==> src/rtl/ps2_pkg.sv <==
// PS/2 key controller shared definitions.
// FSM encoding and scancode constants.
package ps2_pkg;

  typedef enum logic [1:0] {
    ST_IDLE   = 2'd0,
    ST_ACK    = 2'd1,
    ST_DECODE = 2'd2
  } state_t;

  localparam logic [7:0] SC_EXT    = 8'hE0;
  localparam logic [7:0] SC_BRK    = 8'hF0;
  localparam logic [7:0] SC_LSHIFT = 8'h12;
  localparam logic [7:0] SC_RSHIFT = 8'h59;
  localparam logic [7:0] SC_CTRL   = 8'h14;
  localparam logic [7:0] SC_CAPS   = 8'h58;
  localparam logic [7:0] SC_NUL    = 8'h00;
  localparam logic [7:0] SC_ERR    = 8'hFF;

  // 00 and FF are keyboard error/filler bytes, not keys.
  function automatic logic is_filler(input logic [7:0] b);
    return (b == SC_NUL) || (b == SC_ERR);
  endfunction

endpackage

==> src/rtl/ps2_mod_tracker.sv <==
// Modifier state tracker for the PS/2 key controller.
// Shift sides are held separately so either release leaves the other.
import ps2_pkg::*;

module ps2_mod_tracker (
  input  logic       clk,
  input  logic       clrn,
  input  logic       i_evt,
  input  logic [7:0] i_code,
  input  logic       i_rel,
  input  logic       i_new_make,
  output logic       o_shift,
  output logic       o_ctrl,
  output logic       o_caps
);

  logic r_lsh;
  logic r_rsh;
  logic r_ctrl;
  logic r_caps;

  // Update modifier flags on each decoded key event.
  always_ff @(posedge clk) begin
    if (!clrn) begin
      r_lsh  <= 1'b0;
      r_rsh  <= 1'b0;
      r_ctrl <= 1'b0;
      r_caps <= 1'b0;
    end else if (i_evt) begin
      unique case (1'b1)
        (i_code == SC_LSHIFT): r_lsh  <= ~i_rel;
        (i_code == SC_RSHIFT): r_rsh  <= ~i_rel;
        (i_code == SC_CTRL):   r_ctrl <= ~i_rel;
        (i_code == SC_CAPS): begin
          if (i_new_make) r_caps <= ~r_caps;
        end
        default: ;
      endcase
    end
  end

  assign o_shift = r_lsh | r_rsh;
  assign o_ctrl  = r_ctrl;
  assign o_caps  = r_caps;

endmodule

==> src/rtl/ps2_key_ctrl.sv <==
// PS/2 scancode decoder: pops the keyboard FIFO and emits key events.
// One byte per IDLE -> ACK -> DECODE pass; prefixes fold into flags.
import ps2_pkg::*;

module ps2_key_ctrl (
  input  logic       clk,
  input  logic       clrn,
  input  logic [7:0] data,
  input  logic       ready,
  input  logic       overflow,
  output logic       nextdata_n,
  output logic       key_valid,
  output logic [7:0] key_code,
  output logic       key_ext,
  output logic       key_release,
  output logic       key_repeat,
  output logic [7:0] key_count,
  output logic [7:0] cur_key,
  output logic       shift,
  output logic       ctrl,
  output logic       caps,
  output logic       ovf_err
);

  state_t     r_state;
  logic [7:0] r_byte;
  logic       r_ext_f;
  logic       r_brk_f;
  logic       r_nd_n;
  logic       r_valid;
  logic [7:0] r_code;
  logic       r_kext;
  logic       r_krel;
  logic       r_krep;
  logic [7:0] r_cnt;
  logic [7:0] r_cur;
  logic       r_ovf;

  logic w_dec;
  logic w_is_ext;
  logic w_is_brk;
  logic w_is_nul;
  logic w_evt;
  logic w_new_make;

  assign w_dec    = (r_state == ST_DECODE);
  assign w_is_ext = (r_byte == SC_EXT);
  assign w_is_brk = (r_byte == SC_BRK);
  assign w_is_nul = is_filler(r_byte);
  assign w_evt    = w_dec & ~(w_is_ext | w_is_brk | w_is_nul);
  assign w_new_make = w_evt & ~r_brk_f & (r_byte != r_cur);

  // Fetch/acknowledge/decode FSM with all event outputs registered.
  always_ff @(posedge clk) begin
    if (!clrn) begin
      r_state <= ST_IDLE;
      r_byte  <= 8'h00;
      r_ext_f <= 1'b0;
      r_brk_f <= 1'b0;
      r_nd_n  <= 1'b1;
      r_valid <= 1'b0;
      r_code  <= 8'h00;
      r_kext  <= 1'b0;
      r_krel  <= 1'b0;
      r_krep  <= 1'b0;
      r_cnt   <= 8'h00;
      r_cur   <= 8'h00;
    end else begin
      r_valid <= 1'b0;
      unique case (r_state)
        ST_IDLE: begin
          r_nd_n <= 1'b1;
          if (ready) begin
            r_byte  <= data;
            r_nd_n  <= 1'b0;
            r_state <= ST_ACK;
          end
        end
        ST_ACK: begin
          r_nd_n  <= 1'b1;
          r_state <= ST_DECODE;
        end
        ST_DECODE: begin
          r_nd_n  <= 1'b1;
          r_state <= ST_IDLE;
          unique case (1'b1)
            w_is_ext: r_ext_f <= 1'b1;
            w_is_brk: r_brk_f <= 1'b1;
            w_is_nul: begin
              r_ext_f <= 1'b0;
              r_brk_f <= 1'b0;
            end
            default: begin
              r_valid <= 1'b1;
              r_code  <= r_byte;
              r_kext  <= r_ext_f;
              r_krel  <= r_brk_f;
              r_ext_f <= 1'b0;
              r_brk_f <= 1'b0;
              // A break is never a repeat.
              if (r_brk_f) begin
                r_krep <= 1'b0;
                if (r_byte == r_cur) r_cur <= 8'h00;
              end else if (r_byte != r_cur) begin
                r_krep <= 1'b0;
                r_cur  <= r_byte;
                r_cnt  <= r_cnt + 8'd1;
              end else begin
                r_krep <= 1'b1;
              end
            end
          endcase
        end
        default: begin
          r_nd_n  <= 1'b1;
          r_state <= ST_IDLE;
        end
      endcase
    end
  end

  // Sticky overflow flag, cleared only by reset.
  always_ff @(posedge clk) begin
    if (!clrn) r_ovf <= 1'b0;
    else if (overflow) r_ovf <= 1'b1;
  end

  ps2_mod_tracker u_mod (
    .clk        (clk),
    .clrn       (clrn),
    .i_evt      (w_evt),
    .i_code     (r_byte),
    .i_rel      (r_brk_f),
    .i_new_make (w_new_make),
    .o_shift    (shift),
    .o_ctrl     (ctrl),
    .o_caps     (caps)
  );

  assign nextdata_n  = r_nd_n;
  assign key_valid   = r_valid;
  assign key_code    = r_code;
  assign key_ext     = r_kext;
  assign key_release = r_krel;
  assign key_repeat  = r_krep;
  assign key_count   = r_cnt;
  assign cur_key     = r_cur;
  assign ovf_err     = r_ovf;

endmodule

==> config.mk <==
export PLATFORM = ihp-sg13g2
export DESIGN_NAME = ps2_key_ctrl
export DESIGN_NICKNAME = d
export VERILOG_FILES = /design/src/rtl/ps2_pkg.sv /design/src/rtl/ps2_mod_tracker.sv /design/src/rtl/ps2_key_ctrl.sv
export SDC_FILE = /design/constraint.sdc
export NUM_CORES = 1
export LEC_CHECK = 0
export BUFFER_PORTS_ARGS = -buffer_cell sg13g2_buf_4
export CORE_MARGIN = 35
export CORE_UTILIZATION = 47
export DETAILED_ROUTE_END_ITERATION = 12
export GPL_TIMING_DRIVEN = 0
export PLACE_DENSITY = 0.69
export SYNTH_ARGS = -nofsm -noshare
export SYNTH_HDL_FRONTEND = slang
export SYNTH_SLANG_ARGS = --single-unit
export TNS_END_PERCENT = 100
==> constraint.sdc <==
create_clock -name clk -period 1.8 [get_ports clk]
set_input_delay 0.27 -clock clk [delete_from_list [all_inputs] [get_ports clk]]
set_output_delay 0.27 -clock clk [all_outputs]
set_load 0.05 [all_outputs]
======== Word level (Yosys, flattened, before mapping) ========
Index checks and enable logic that the tools add are counted.
storage, ports and cells
  output and inout bits ................... 33
  memory bits (writable) .................. 0
  latch bits .............................. 0
  ROM bits ................................ 0
  input bits .............................. 12
  logic and storage cells ................. 71
  memories ................................ 0
  bits in registers ....................... 46
operators by class
  equal/unequal tests ..................... 13
  multiplexer cells ....................... 11
  shift operators ......................... 0
  $lt $le $gt $ge ......................... 0
  bitwise operators ....................... 12
  reduce and logical (&&, ||, !) cells .... 17
  add/sub/neg operators ................... 1
  divide/modulo/power cells ............... 0
  multipliers ............................. 0
operators with widths
  operator                                                                number
  8-bit equality test (second input constant)                             3
  8-bit 2-to-1 mux                                                        3
  2-bit AND reduction                                                     9
  8-bit by 5-bit equality test with 1-bit output (second input constant)  2
  8-bit by 7-bit equality test with 1-bit output (second input constant)  2
  8-bit by 1-bit adder with 8-bit output (second input constant)          1
  8-bit equality test                                                     1
  8-bit logical NOT                                                       1
  8-bit != test                                                           1
  4-bit AND reduction                                                     2
  1-bit inverter                                                          6
  1-bit 2-to-1 mux                                                        4
  1-bit one-hot mux with 2 select lines                                   2
  2-bit one-hot mux with 2 select lines                                   1
  1-bit bitwise AND                                                       3
  1-bit OR                                                                3
  3-bit AND reduction                                                     1
  3-bit OR reduction                                                      1
  2-bit by 1-bit equality test with 1-bit output (second input constant)  1
  2-bit equality test (second input constant)                             1
  2-bit logical NOT                                                       1
  2-bit 2-to-1 mux                                                        1
  2-bit by 1-bit != test with 1-bit output (second input constant)        1
  2-bit != test (second input constant)                                   1
  other kinds (2)                                                         2

======== Depth between registers and ports, before layout ========
Gate-level depths: netlist of run 1.
  word-level depth ........................ 8
  mapped depth ............................ 8
  gate-level depth less buffers ........... 5

======== Cells and area by module ========
Synthesis of run 1 repeated with hierarchy kept, for this count alone.
unflattened totals
  cells, all modules ...................... 268
  area total of the unflattened synthesis .. 4525.1 sq um
modules (own cells, without submodules)
  module           times used  sequential area each (sq um)  cells an instance  area an instance (sq um)
  ps2_key_ctrl     1           2057.5                        241                4040.7
  ps2_mod_tracker  1           196.0                         27                 484.4

======== Worst setup path after synthesis of run 1 ========
No wires, ideal clock.
  kind .................................... reg-to-reg
  start point ............................. register r_cur[5] (netlist: cur_key[5])
  end point ............................... register r_cur[7] (netlist: cur_key[7])
  stages on the path, launching flop included .. 8
  required time ........................... 1676 ps
  setup slack ............................. 449 ps
  clock period less this slack ............ 1351 ps
  path buffers ............................ 2
  data arrival time ....................... 1227 ps
  library setup time ...................... 124 ps
  cells stage by stage .................... dfrbpq_1 > xor2_1 > nor4_1 > and2_1 > buf_2 > buf_8 > nor4_1 > or4_1
on the way
  word-level cells in the longest chain between the ends .. 3
  elaborated cells between the ends (all ways) .. 5
  classes of those cells .................. 3 x eq/ne; 2 x reduce/logical
ends and longest elaborated chain
  item                                                                                             RTL line                                  RTL
  start, declared                                                                                  ps2_key_ctrl.sv:36                        logic [7:0] r_cur;
  start signal, assigned                                                                           ps2_key_ctrl.sv:106                       r_cur <= r_byte;
  8-bit equality test / 8-bit != test (equally long branches)                                      ps2_key_ctrl.sv:103, ps2_key_ctrl.sv:104
  2-bit by 1-bit != test with 1-bit output (no line) / 2-bit nonzero test (equally long branches)  n/a
  4-bit AND reduction (no line) *                                                                  n/a
Every way passes the cells marked *; elsewhere a longest branch is shown, timed or not.
A chain may end at the register's enable or synchronous reset.

======== Worst setup path in the final report of run 1 ========
  start point ............................. register r_byte[5]
  end point ............................... register r_cur[3] (netlist: cur_key[3])
on the way
  word-level cells in the longest chain between the ends .. 5
  elaborated cells between the ends (all ways) .. 12
  classes of those cells .................. 6 x eq/ne; 1 x bitwise; 5 x reduce/logical
ends and longest elaborated chain
  item                                                             RTL line            RTL
  start, declared                                                  ps2_key_ctrl.sv:26  logic [7:0] r_byte;
  start signal, assigned                                           ps2_key_ctrl.sv:74  r_byte <= data;
  8-bit equality test / 8-bit logical NOT (equally long branches)  ps2_pkg.sv:22       return (b == SC_NUL) || (b == SC_ERR);
  1-bit logical OR                                                 ps2_pkg.sv:22
  3-bit OR reduction (no line)                                     n/a
  1-bit inverter (no line)                                         n/a
  4-bit AND reduction (no line) *                                  n/a
Marked as above.

==> results.sh, run 1 <==
export IMPL_critical_path_endpoint_type="flop"
export IMPL_track_usage=0.0492
export IMPL_routed_wire_length_mm=10.3
export IMPL_final_net_count=406
export IMPL_startpoint_type="flop"
export IMPL_cts_tree="built"
export IMPL_core_region_area_um2=9300
export IMPL_dpl_instance_area_um2=5710
export IMPL_initial_utilization=0.493
export IMPL_synth_seq_cells=46
export IMPL_worstSkewPairLatency_ns=0.23
export IMPL_drcViolationCount=0
export IMPL_chipWidth_um=169
export IMPL_fin_worst_skew_ns=0.00636
export IMPL_cts_inserted_buffers=9
export IMPL_cp_required_ns=1.90
export IMPL_slew_viol_final=0
export IMPL_layout_drive_gt1_share=0.203
export IMPL_final_critical_path_setup_slack_ns=0.128
export IMPL_detailedRoute_firstPassIterationCount=4
export IMPL_netlist_area_um2=4590
export IMPL_peakVddDrop_uv=5420
export IMPL_diodes_inserted=0
export IMPL_slew_limit_headroom=0.872
export IMPL_die_h_um=169
export IMPL_non_filler_cells_final=394
export IMPL_fp_dieArea_um2=28500
export IMPL_synthTopCellsByCount="dfrbpq_1 (46), nand2_1 (28), nor2_1 (27)"
export IMPL_num_rows=25
export IMPL_synthCells=271
export IMPL_seq_area_frac_synth=0.491
export IMPL_worstPathArrival_ns=1.77
export IMPL_synth_top_cell_area_share=0.491
export IMPL_max_cap_violations=0
export IMPL_antenna_found_initial=0
export IMPL_clk_transition_reported_paths_ns=0.04
export IMPL_tightestPinTransition_ns=0.321
export IMPL_finalInstanceArea_um2=5890
export IMPL_min_period_over_period=0.929
export IMPL_pwr_density_cell_nw_per_um2=351
export IMPL_hold_viol=0
export IMPL_multi_input_gate_area_in_the_final_layout_um2=2000
export IMPL_synthTopCellsByArea="dfrbpq_1 (49%), a21oi_1 (4.9%), mux2_1 (4.7%)"
export IMPL_final_core_util=0.634
export IMPL_maxClockFrequency_mhz=598
export IMPL_routed_wire_length_per_instance_um=26.1
export IMPL_preCtsSetupSlack_ns=-0.184
export IMPL_globalplace_congestion=0.480
export IMPL_setup_viol=0
export IMPL_syn_area_per_cell_um2=16.9
export IMPL_grt_ovfl_total=0
export IMPL_clock_path_buffers=2
export IMPL_clk_root_buffer_cell="buf_4"
export IMPL_synthToLayoutAreaGrowth_pct=28.4
export IMPL_synth_largest_area_cell="dfrbpq_1"
export IMPL_port_buffers=44
export IMPL_routed_via_count=2223
export IMPL_worst_setup_path_type="flop to flop"
export IMPL_biggest_fanout_along_the_worst_timing_path=8
export IMPL_htreeDepth=3
export IMPL_final_antenna_net_count=0
export IMPL_first_global_vias=2253
export IMPL_hpwlAfterDp_mm=8.20
export IMPL_finalCriticalPeriod_ns=1.67
export IMPL_drt_vias_per_instance=5.64
export IMPL_nWellTaps=0
export IMPL_ioPinCount=45
export IMPL_grt_max_degree=9
export IMPL_hold_path_class="input port to flop"
export IMPL_detail_route_iter0_violations=140
export IMPL_outcome="complete, no violations"
export IMPL_place_inst=382
export IMPL_num_fill_cells=502
export IMPL_final_seq_area_um2=2250
export IMPL_cell_with_the_most_instances_after_synthesis="dfrbpq_1"
export IMPL_worst_hold_path_depth=3
export IMPL_synthesis_yosys_warnings=1
export IMPL_ff2ff_path_depth=10
export IMPL_synth_cell_type_count=32
export IMPL_clock_sink_count=46
export IMPL_grt_pass1_wl_mm=15.8
export IMPL_setup_repair_after_global_routing_missed_its_margin="no"
export IMPL_leading_register_cell_type_out_of_synthesis="dfrbpq_1"
export IMPL_power_leakage_nw=245
export IMPL_fanout_violations=0
registers in the layout, summed over array words and instances (netlist names), 2 cells and up:
name and flops:
r_state 2, key_code 8, r_byte 8, key_count 8, cur_key 8
final timing paths:
| kind | start | to | slack [ns] |
|---|---|---|---|
| setup / recovery | r_byte[5]$_SDFFE_PN0P_ | cur_key[3]$_SDFFE_PN0P_ | 0.13 |
| hold reg to reg | r_ext_f$_SDFFE_PN0P_ | r_ext_f$_SDFFE_PN0P_ | 0.29 |
| setup reg to reg | r_byte[5]$_SDFFE_PN0P_ | cur_key[3]$_SDFFE_PN0P_ | 0.13 |
| hold / removal | data[1] | r_byte[1]$_SDFFE_PN0P_ | 0.21 |
power breakdown:
| group | switching (mW) | internal (mW) |
|---|---|---|
| clock network | 0.224 | 0.187 |
| registers | 0.0145 | 1.41 |
| logic | 0.141 | 0.0953 |
area by class of cell:
type / instances / share of cell area
tie: 46 / 0.0567
timing repair buffer: 67 / 0.141
clock buffer: 9 / 0.0222
multi-input combinational: 195 / 0.339
clock inverter: 2 / 0.00185
sequential: 46 / 0.383
inverter: 7 / 0.00647
buffer: 22 / 0.0505
cell families after synthesis:
kind of cell	Yosys count	synth area share
buffers and inverters	29	0.0732
and+or+nand+nor	128	0.263
DFF	46	0.491
other	1	0.00158
muxes	12	0.0475
AOI/OAI and AO/OA	46	0.0949
xor gates and xnor gates	9	0.0285
placed cells by master (no fill, tap or decap), types with 2 or more instances in the layout:
| cell type | instances |
|---|---|
| or4_1 | 3 |
| nor2_1 | 27 |
| buf_4 | 58 |
| dfrbpq_1 | 46 |
| nor2b_1 | 2 |
| nand3_1 | 10 |
| a22oi_1 | 5 |
| and3_1 | 9 |
| mux2_1 | 12 |
| o21ai_1 | 14 |
| nand2_1 | 28 |
| xor2_1 | 8 |
| nor4_1 | 8 |
| or2_1 | 2 |
| buf_8 | 4 |
| buf_1 | 23 |
| nand2b_1 | 4 |
| buf_2 | 12 |
| nor4_2 | 3 |
| tiehi | 46 |
| and2_1 | 13 |
| inv_1 | 9 |
| a21oi_1 | 25 |
| nand4_1 | 6 |
| nor3_1 | 5 |
| and4_1 | 5 |
critical path, stage by stage, from the launching register on:
cell      delay (ns)
dfrbpq_1        0.19
buf_8           0.08
buf_2           0.12
xor2_1          0.12
nor4_1          0.25
and2_1          0.14
buf_2           0.11
buf_8           0.09
buf_2           0.14
xnor2_1         0.20
o21ai_1         0.11
stage by stage:
stage                     TNS (ns)  hold slack [ns]  total power [mW]
after global routing             0            0.197              2.13
after global placement           0            0.275              1.65
after detailed placement     -1.64            0.283              1.67
after floorplan                  0            0.262              1.59
final                            0            0.208              2.07
after CTS                        0            0.199              2.08
layer usage:
metal,global-route usage,vias to the layer above,routed length [µm]
Metal1,-,1174,-
Metal2,0.127,990,5550
Metal3,0.0750,59,4300
Metal4,0,0,416
Metal5,0,-,0
timing repair:
item,in CTS,in global routing
endpoints found under the setup margin,19,14
pin swaps,2,2
hold buffers,0,0
setup buffers,1,0
resized for setup,5,6
No activity file was read; power rests on OpenSTA's default activity.
==> run 2, diff against run 1 <==
--- a/config.mk
+++ b/config.mk
@@ -10,7 +10,7 @@
 export CORE_UTILIZATION = 47
 export DETAILED_ROUTE_END_ITERATION = 12
 export GPL_TIMING_DRIVEN = 0
-export PLACE_DENSITY = 0.69
+export PLACE_DENSITY = 0.8
 export SYNTH_ARGS = -nofsm -noshare
 export SYNTH_HDL_FRONTEND = slang
 export SYNTH_SLANG_ARGS = --single-unit
==> run 2 against run 1 <==
  * Worst hold slack improved by 0.0025 ns
  * First-iteration DRC count shrank 24%
  * Highest routed layer unchanged
  * Non-clock buffer count rose by 1
==> results.sh, run 2 (same netlist as run 1, synthesis figures left out) <==
export IMPL_outcome="complete, no violations"
export IMPL_fin_worst_skew_ns=0.00495
export IMPL_num_rows=25
export IMPL_power_frac_seq=0.687
export IMPL_grt_max_degree=9
export IMPL_maxClockFrequency_mhz=605
export IMPL_tightestPinTransition_ns=0.276
export IMPL_mostFrequentLayoutCells="buf_4 (57), dfrbpq_1 (46), tiehi (46), nand2_1 (28), nor2_1 (27)"
export IMPL_place_inst=382
export IMPL_grt_pass1_wl_mm=14.9
export IMPL_routed_via_count=2257
export IMPL_clk_root_buffer_cell="buf_4"
export IMPL_final_net_count=407
export IMPL_path_common_cell="buf_2"
export IMPL_layout_drive_gt1_share=0.205
export IMPL_num_fill_cells=488
export IMPL_cp_required_ns=1.90
export IMPL_worstPathCellList="buf_8, buf_2, and4_1, a221oi_1, nor2_2, buf_4, buf_2, buf_2, buf_2, nand2_1, a21oi_1"
export IMPL_setup_repair_after_global_routing_missed_its_margin="no"
export IMPL_die_h_um=169
export IMPL_slowest_stage="and4_1"
export IMPL_diodes_inserted=0
export IMPL_routed_wire_length_mm=9.77
export IMPL_globalplace_congestion=0.503
export IMPL_peakVddDrop_uv=2810
export IMPL_clock_sink_count=46
export IMPL_totalPowerFinal_mw=2.07
export IMPL_setup_viol=0
export IMPL_hold_viol=0
export IMPL_comb_pwr_share=0.117
export IMPL_final_seq_area_um2=2250
export IMPL_cts_tree="built"
export IMPL_critical_path_endpoint_type="flop"
export IMPL_finalCriticalPeriod_ns=1.65
export IMPL_slew_limit_headroom=0.890
export IMPL_routed_wire_length_per_instance_um=24.7
export IMPL_slew_viol_final=0
export IMPL_netSwitchingPower_mw=0.377
export IMPL_non_filler_cells_final=395
export IMPL_pwr_density_cell_nw_per_um2=350
export IMPL_chipWidth_um=169
export IMPL_drcViolationCount=0
export IMPL_nWellTaps=0
export IMPL_share_clk_of_total_power=0.197
export IMPL_synthToLayoutAreaGrowth_pct=28.9
export IMPL_fp_dieArea_um2=28500
export IMPL_startpoint_type="flop"
export IMPL_max_cap_violations=0
export IMPL_detailedRoute_firstPassIterationCount=4
export IMPL_worstSkewPairLatency_ns=0.23
export IMPL_biggest_fanout_along_the_worst_timing_path=8
export IMPL_clk_transition_reported_paths_ns=0.04
export IMPL_ioPinCount=45
export IMPL_worst_setup_path_type="flop to flop"
export IMPL_first_global_vias=2196
export IMPL_min_period_over_period=0.918
export IMPL_layout_commonest_cell="buf_4"
export IMPL_fanout_violations=0
export IMPL_worstPathArrival_ns=1.75
export IMPL_port_buffers=44
export IMPL_fin_worst_hold_slack_ns=0.211
export IMPL_initial_utilization=0.493
export IMPL_switching_share=0.182
export IMPL_drt_vias_per_instance=5.71
export IMPL_antenna_found_initial=0
export IMPL_htreeDepth=3
export IMPL_hpwlAfterDp_mm=7.85
export IMPL_track_usage=0.0465
export IMPL_power_leakage_nw=246
export IMPL_intPower_mw=1.69
export IMPL_multi_input_gate_area_in_the_final_layout_um2=2020
export IMPL_clock_path_buffers=2
export IMPL_ctsHoldBuffers=0
export IMPL_grt_ovfl_total=0
export IMPL_core_region_area_um2=9300
export IMPL_finalInstanceArea_um2=5910
export IMPL_final_antenna_net_count=0
export IMPL_detail_route_iter0_violations=106
export IMPL_hold_path_class="input port to flop"
export IMPL_dpl_instance_area_um2=5710
export IMPL_cts_inserted_buffers=9
export IMPL_max_stage_delay_ns=0.20
[run 2: timing repair]
action	in CTS	in global routing
setup buffers	1	1
pin swaps	2	1
gates resized for setup	4	7
endpoints found under the setup margin	15	13
[run 2: layout make-up]
type | instances | share of cell area
Buffer | 22 | 0.0503
Clock buffer | 9 | 0.0221
Clock inverter | 2 | 0.00184
Inverter | 7 | 0.00644
Multi-Input combinational cell | 195 | 0.342
Sequential cell | 46 | 0.381
Tie cell | 46 | 0.0565
Timing Repair Buffer | 68 | 0.140
[run 2: final timing paths]
path	start	end	slack [ns]	cells past startpoint
max	r_byte[5]$_SDFFE_PN0P_	key_ext$_SDFFE_PN0P_	0.15	11
min	data[5]	r_byte[5]$_SDFFE_PN0P_	0.21	3
max reg2reg	r_byte[5]$_SDFFE_PN0P_	key_ext$_SDFFE_PN0P_	0.15	11
min reg2reg	r_ext_f$_SDFFE_PN0P_	r_ext_f$_SDFFE_PN0P_	0.29	2
[run 2: power by group through the flow]
stage	Clock [mW]	Sequential (mW)	Combinational (mW)
2_1_floorplan	0	1.45	0.135
3_3_place_gp	0	1.44	0.209
3_5_place_dp	0	1.44	0.227
4_1_cts	0.423	1.42	0.232
5_1_grt	0.458	1.42	0.260
6_report	0.407	1.42	0.242
[run 2: metal layers]
layer	wire length [µm]	share of wire	GRT usage	up-vias
Metal5	0	0	0	-
Metal4	427	0.044	0	0
Metal3	4400	0.45	0.0766	75
Metal2	4940	0.51	0.113	1000
Metal1	-	-	-	1182
[run 2: metrics by stage]
stage,TNS [ns],utilization,setup WS [ns]
floorplan,0,-,0.449
global placement,0,0.597,0.322
detailed placement,-0.989,0.614,-0.140
CTS,0,0.634,0.0237
global route,0,0.636,0.0317
finish,0,0.636,0.147
[run 2: worst max-delay path, delay by kind of cell (launching register included)]
kind | cells | cell delay, ns
buffers and inverters | 6 | 0.73
and+or+nand+nor | 3 | 0.40
DFF | 1 | 0.19
AOI/OAI and AO/OA | 2 | 0.21
==> run 3, diff against run 2 <==
--- a/config.mk
+++ b/config.mk
@@ -6,6 +6,7 @@
 export NUM_CORES = 1
 export LEC_CHECK = 0
 export BUFFER_PORTS_ARGS = -buffer_cell sg13g2_buf_4
+export CORE_ASPECT_RATIO = 1.5
 export CORE_MARGIN = 35
 export CORE_UTILIZATION = 47
 export DETAILED_ROUTE_END_ITERATION = 12
==> constraint.sdc (replaced) <==
create_clock -name clk -period 1.9 [get_ports clk]
set_input_delay 0.285 -clock clk [delete_from_list [all_inputs] [get_ports clk]]
set_output_delay 0.285 -clock clk [all_outputs]
set_load 0.05 [all_outputs]
==> run 3 against run 2 <==
  * Sequential power shrank 5%
  * Via count increased by 0.18%
  * Design area decreased by 0.31%
  * Final cell count fell by 0.25%
  * Clock power down 3%
  * Critical path depth did not move
  * Sequential cell count stayed put
  * Die area up 1.0%
==> results.sh, run 3 (same netlist as run 1, synthesis figures left out) <==
export IMPL_globalplace_congestion=0.510
export IMPL_grt_pass1_wl_mm=15.8
export IMPL_routed_via_count=2261
export IMPL_cts_inserted_buffers=9
export IMPL_htreeDepth=3
export IMPL_slew_viol_final=0
export IMPL_hold_viol=0
export IMPL_fin_worst_skew_ns=0.00777
export IMPL_worstSkewPairLatency_ns=0.23
export IMPL_drcViolationCount=0
export IMPL_final_core_util=0.628
export IMPL_grt_ovfl_total=0
export IMPL_drt_vias_per_instance=5.74
export IMPL_track_usage=0.0504
export IMPL_finalCriticalPeriod_ns=1.77
export IMPL_final_net_count=406
export IMPL_grt_max_degree=9
export IMPL_power_leakage_nw=249
export IMPL_routed_wire_length_per_instance_um=26.5
export IMPL_fp_dieArea_um2=28800
export IMPL_setup_viol=0
export IMPL_port_buffers=44
export IMPL_cp_required_ns=2.00
export IMPL_grt_util_metal3=0.0691
export IMPL_detail_route_iter0_violations=134
export IMPL_finalInstanceArea_um2=5890
export IMPL_min_period_over_period=0.934
export IMPL_layout_drive_gt1_share=0.190
export IMPL_grt_use_metal2=0.139
export IMPL_critical_path_endpoint_type="flop"
export IMPL_preCtsSetupSlack_ns=-0.0271
export IMPL_diodes_inserted=0
export IMPL_hpwlAfterDp_mm=8.34
export IMPL_cts_tree="built"
export IMPL_mostFrequentLayoutCells="buf_4 (57), dfrbpq_1 (46), tiehi (46), buf_1 (30), nand2_1 (28)"
export IMPL_max_cap_violations=0
export IMPL_core_region_area_um2=9390
export IMPL_pwr_density_cell_nw_per_um2=334
export IMPL_fin_worst_hold_slack_ns=0.227
export IMPL_metal4_resource_use_gr=0.000464
export IMPL_global_route_peak_usage_layer="Metal2"
export IMPL_die_h_um=191
export IMPL_layout_commonest_cell="buf_4"
export IMPL_startpoint_type="flop"
export IMPL_final_antenna_net_count=0
export IMPL_clk_transition_reported_paths_ns=0.05
export IMPL_antenna_found_initial=0
export IMPL_dpl_instance_area_um2=5710
export IMPL_slew_limit_headroom=0.885
export IMPL_num_rows=31
export IMPL_tightestPinTransition_ns=0.289
export IMPL_nWellTaps=0
export IMPL_final_critical_path_setup_slack_ns=0.126
export IMPL_ctsHoldBuffers=0
export IMPL_outcome="complete, no violations"
export IMPL_ioPinCount=45
export IMPL_detailedRoute_firstPassIterationCount=4
export IMPL_first_global_vias=2199
export IMPL_clk_root_buffer_cell="buf_4"
export IMPL_maxClockFrequency_mhz=564
export IMPL_routed_wire_length_mm=10.4
export IMPL_peakVddDrop_uv=2370
export IMPL_initial_utilization=0.488
export IMPL_hold_path_class="input port to flop"
export IMPL_worst_setup_path_type="flop to flop"
export IMPL_worstPathArrival_ns=1.88
export IMPL_synthToLayoutAreaGrowth_pct=28.5
export IMPL_biggest_fanout_along_the_worst_timing_path=8
export IMPL_clock_sink_count=46
export IMPL_clock_path_buffers=2
export IMPL_chipWidth_um=151
export IMPL_fanout_violations=0
export IMPL_totalPowerFinal_mw=1.97
[run 3: cell count changes in the layout (fill, tap and decap cells not counted)]
| cell | change |
|---|---|
| buf_2 | -6 |
| buf_1 | +5 |
[run 3: worst paths after layout]
| check | from | slack (ns) | cells after the start | to |
|---|---|---|---|---|
| setup / recovery | r_byte[5]$_SDFFE_PN0P_ | 0.13 | 11 | key_code[2]$_SDFFE_PN0P_ |
| hold reg to reg | r_ext_f$_SDFFE_PN0P_ | 0.29 | 2 | r_ext_f$_SDFFE_PN0P_ |
| setup reg to reg | r_byte[5]$_SDFFE_PN0P_ | 0.13 | 11 | key_code[2]$_SDFFE_PN0P_ |
| hold / removal | data[1] | 0.23 | 3 | r_byte[1]$_SDFFE_PN0P_ |
[run 3: critical path, stage by stage (launching register included)]
cell      delay [ns]
dfrbpq_1        0.19
buf_8           0.08
buf_1           0.18
and4_1          0.22
a221oi_1        0.13
nor2_2          0.12
buf_4           0.13
buf_2           0.14
buf_2           0.12
buf_1           0.16
a22oi_1         0.09
nor2_1          0.07
[run 3: layer usage]
| layer | share of wire | routed length [µm] | up-vias |
|---|---|---|---|
| Metal3 | 0.38 | 3920 | 80 |
| Metal1 | - | - | 1179 |
| Metal5 | 0.0029 | 30 | - |
| Metal2 | 0.57 | 5940 | 1000 |
| Metal4 | 0.052 | 542 | 2 |
[run 3: area by class of cell]
type | instances | area, µm²
inverters | 7 | 38.1
plain buffers | 22 | 298
fillers | 506 | 3500
multi-input cells | 195 | 2020
clock buffers | 9 | 131
repair buffers | 67 | 811
flip-flops and latches | 46 | 2250
clock inverters | 2 | 10.9
tie cells | 46 | 334
[run 3: power by group]
| part | internal, mW | total, mW | switching [mW] |
|---|---|---|---|
| logic | 0.0900 | 0.227 | 0.137 |
| registers | 1.33 | 1.35 | 0.0139 |
| clock network | 0.177 | 0.395 | 0.217 |
[run 3: metrics by stage]
| stage | setup TNS (ns) | instances |
|---|---|---|
| after floorplan | 0 | 316 |
| after global placement | 0 | 360 |
| after detailed placement | -0.0754 | 382 |
| after CTS | 0 | 393 |
| after global routing | -0.0123 | 394 |
| final | 0 | 394 |
[run 3: repair_timing]
action	4_1_cts	5_1_grt
gates resized for setup	1	5
cloned	0	0
endpoints found under the hold margin	0	0
pin swaps	0	2
setup buffers	0	1
setup endpoints to repair	7	15
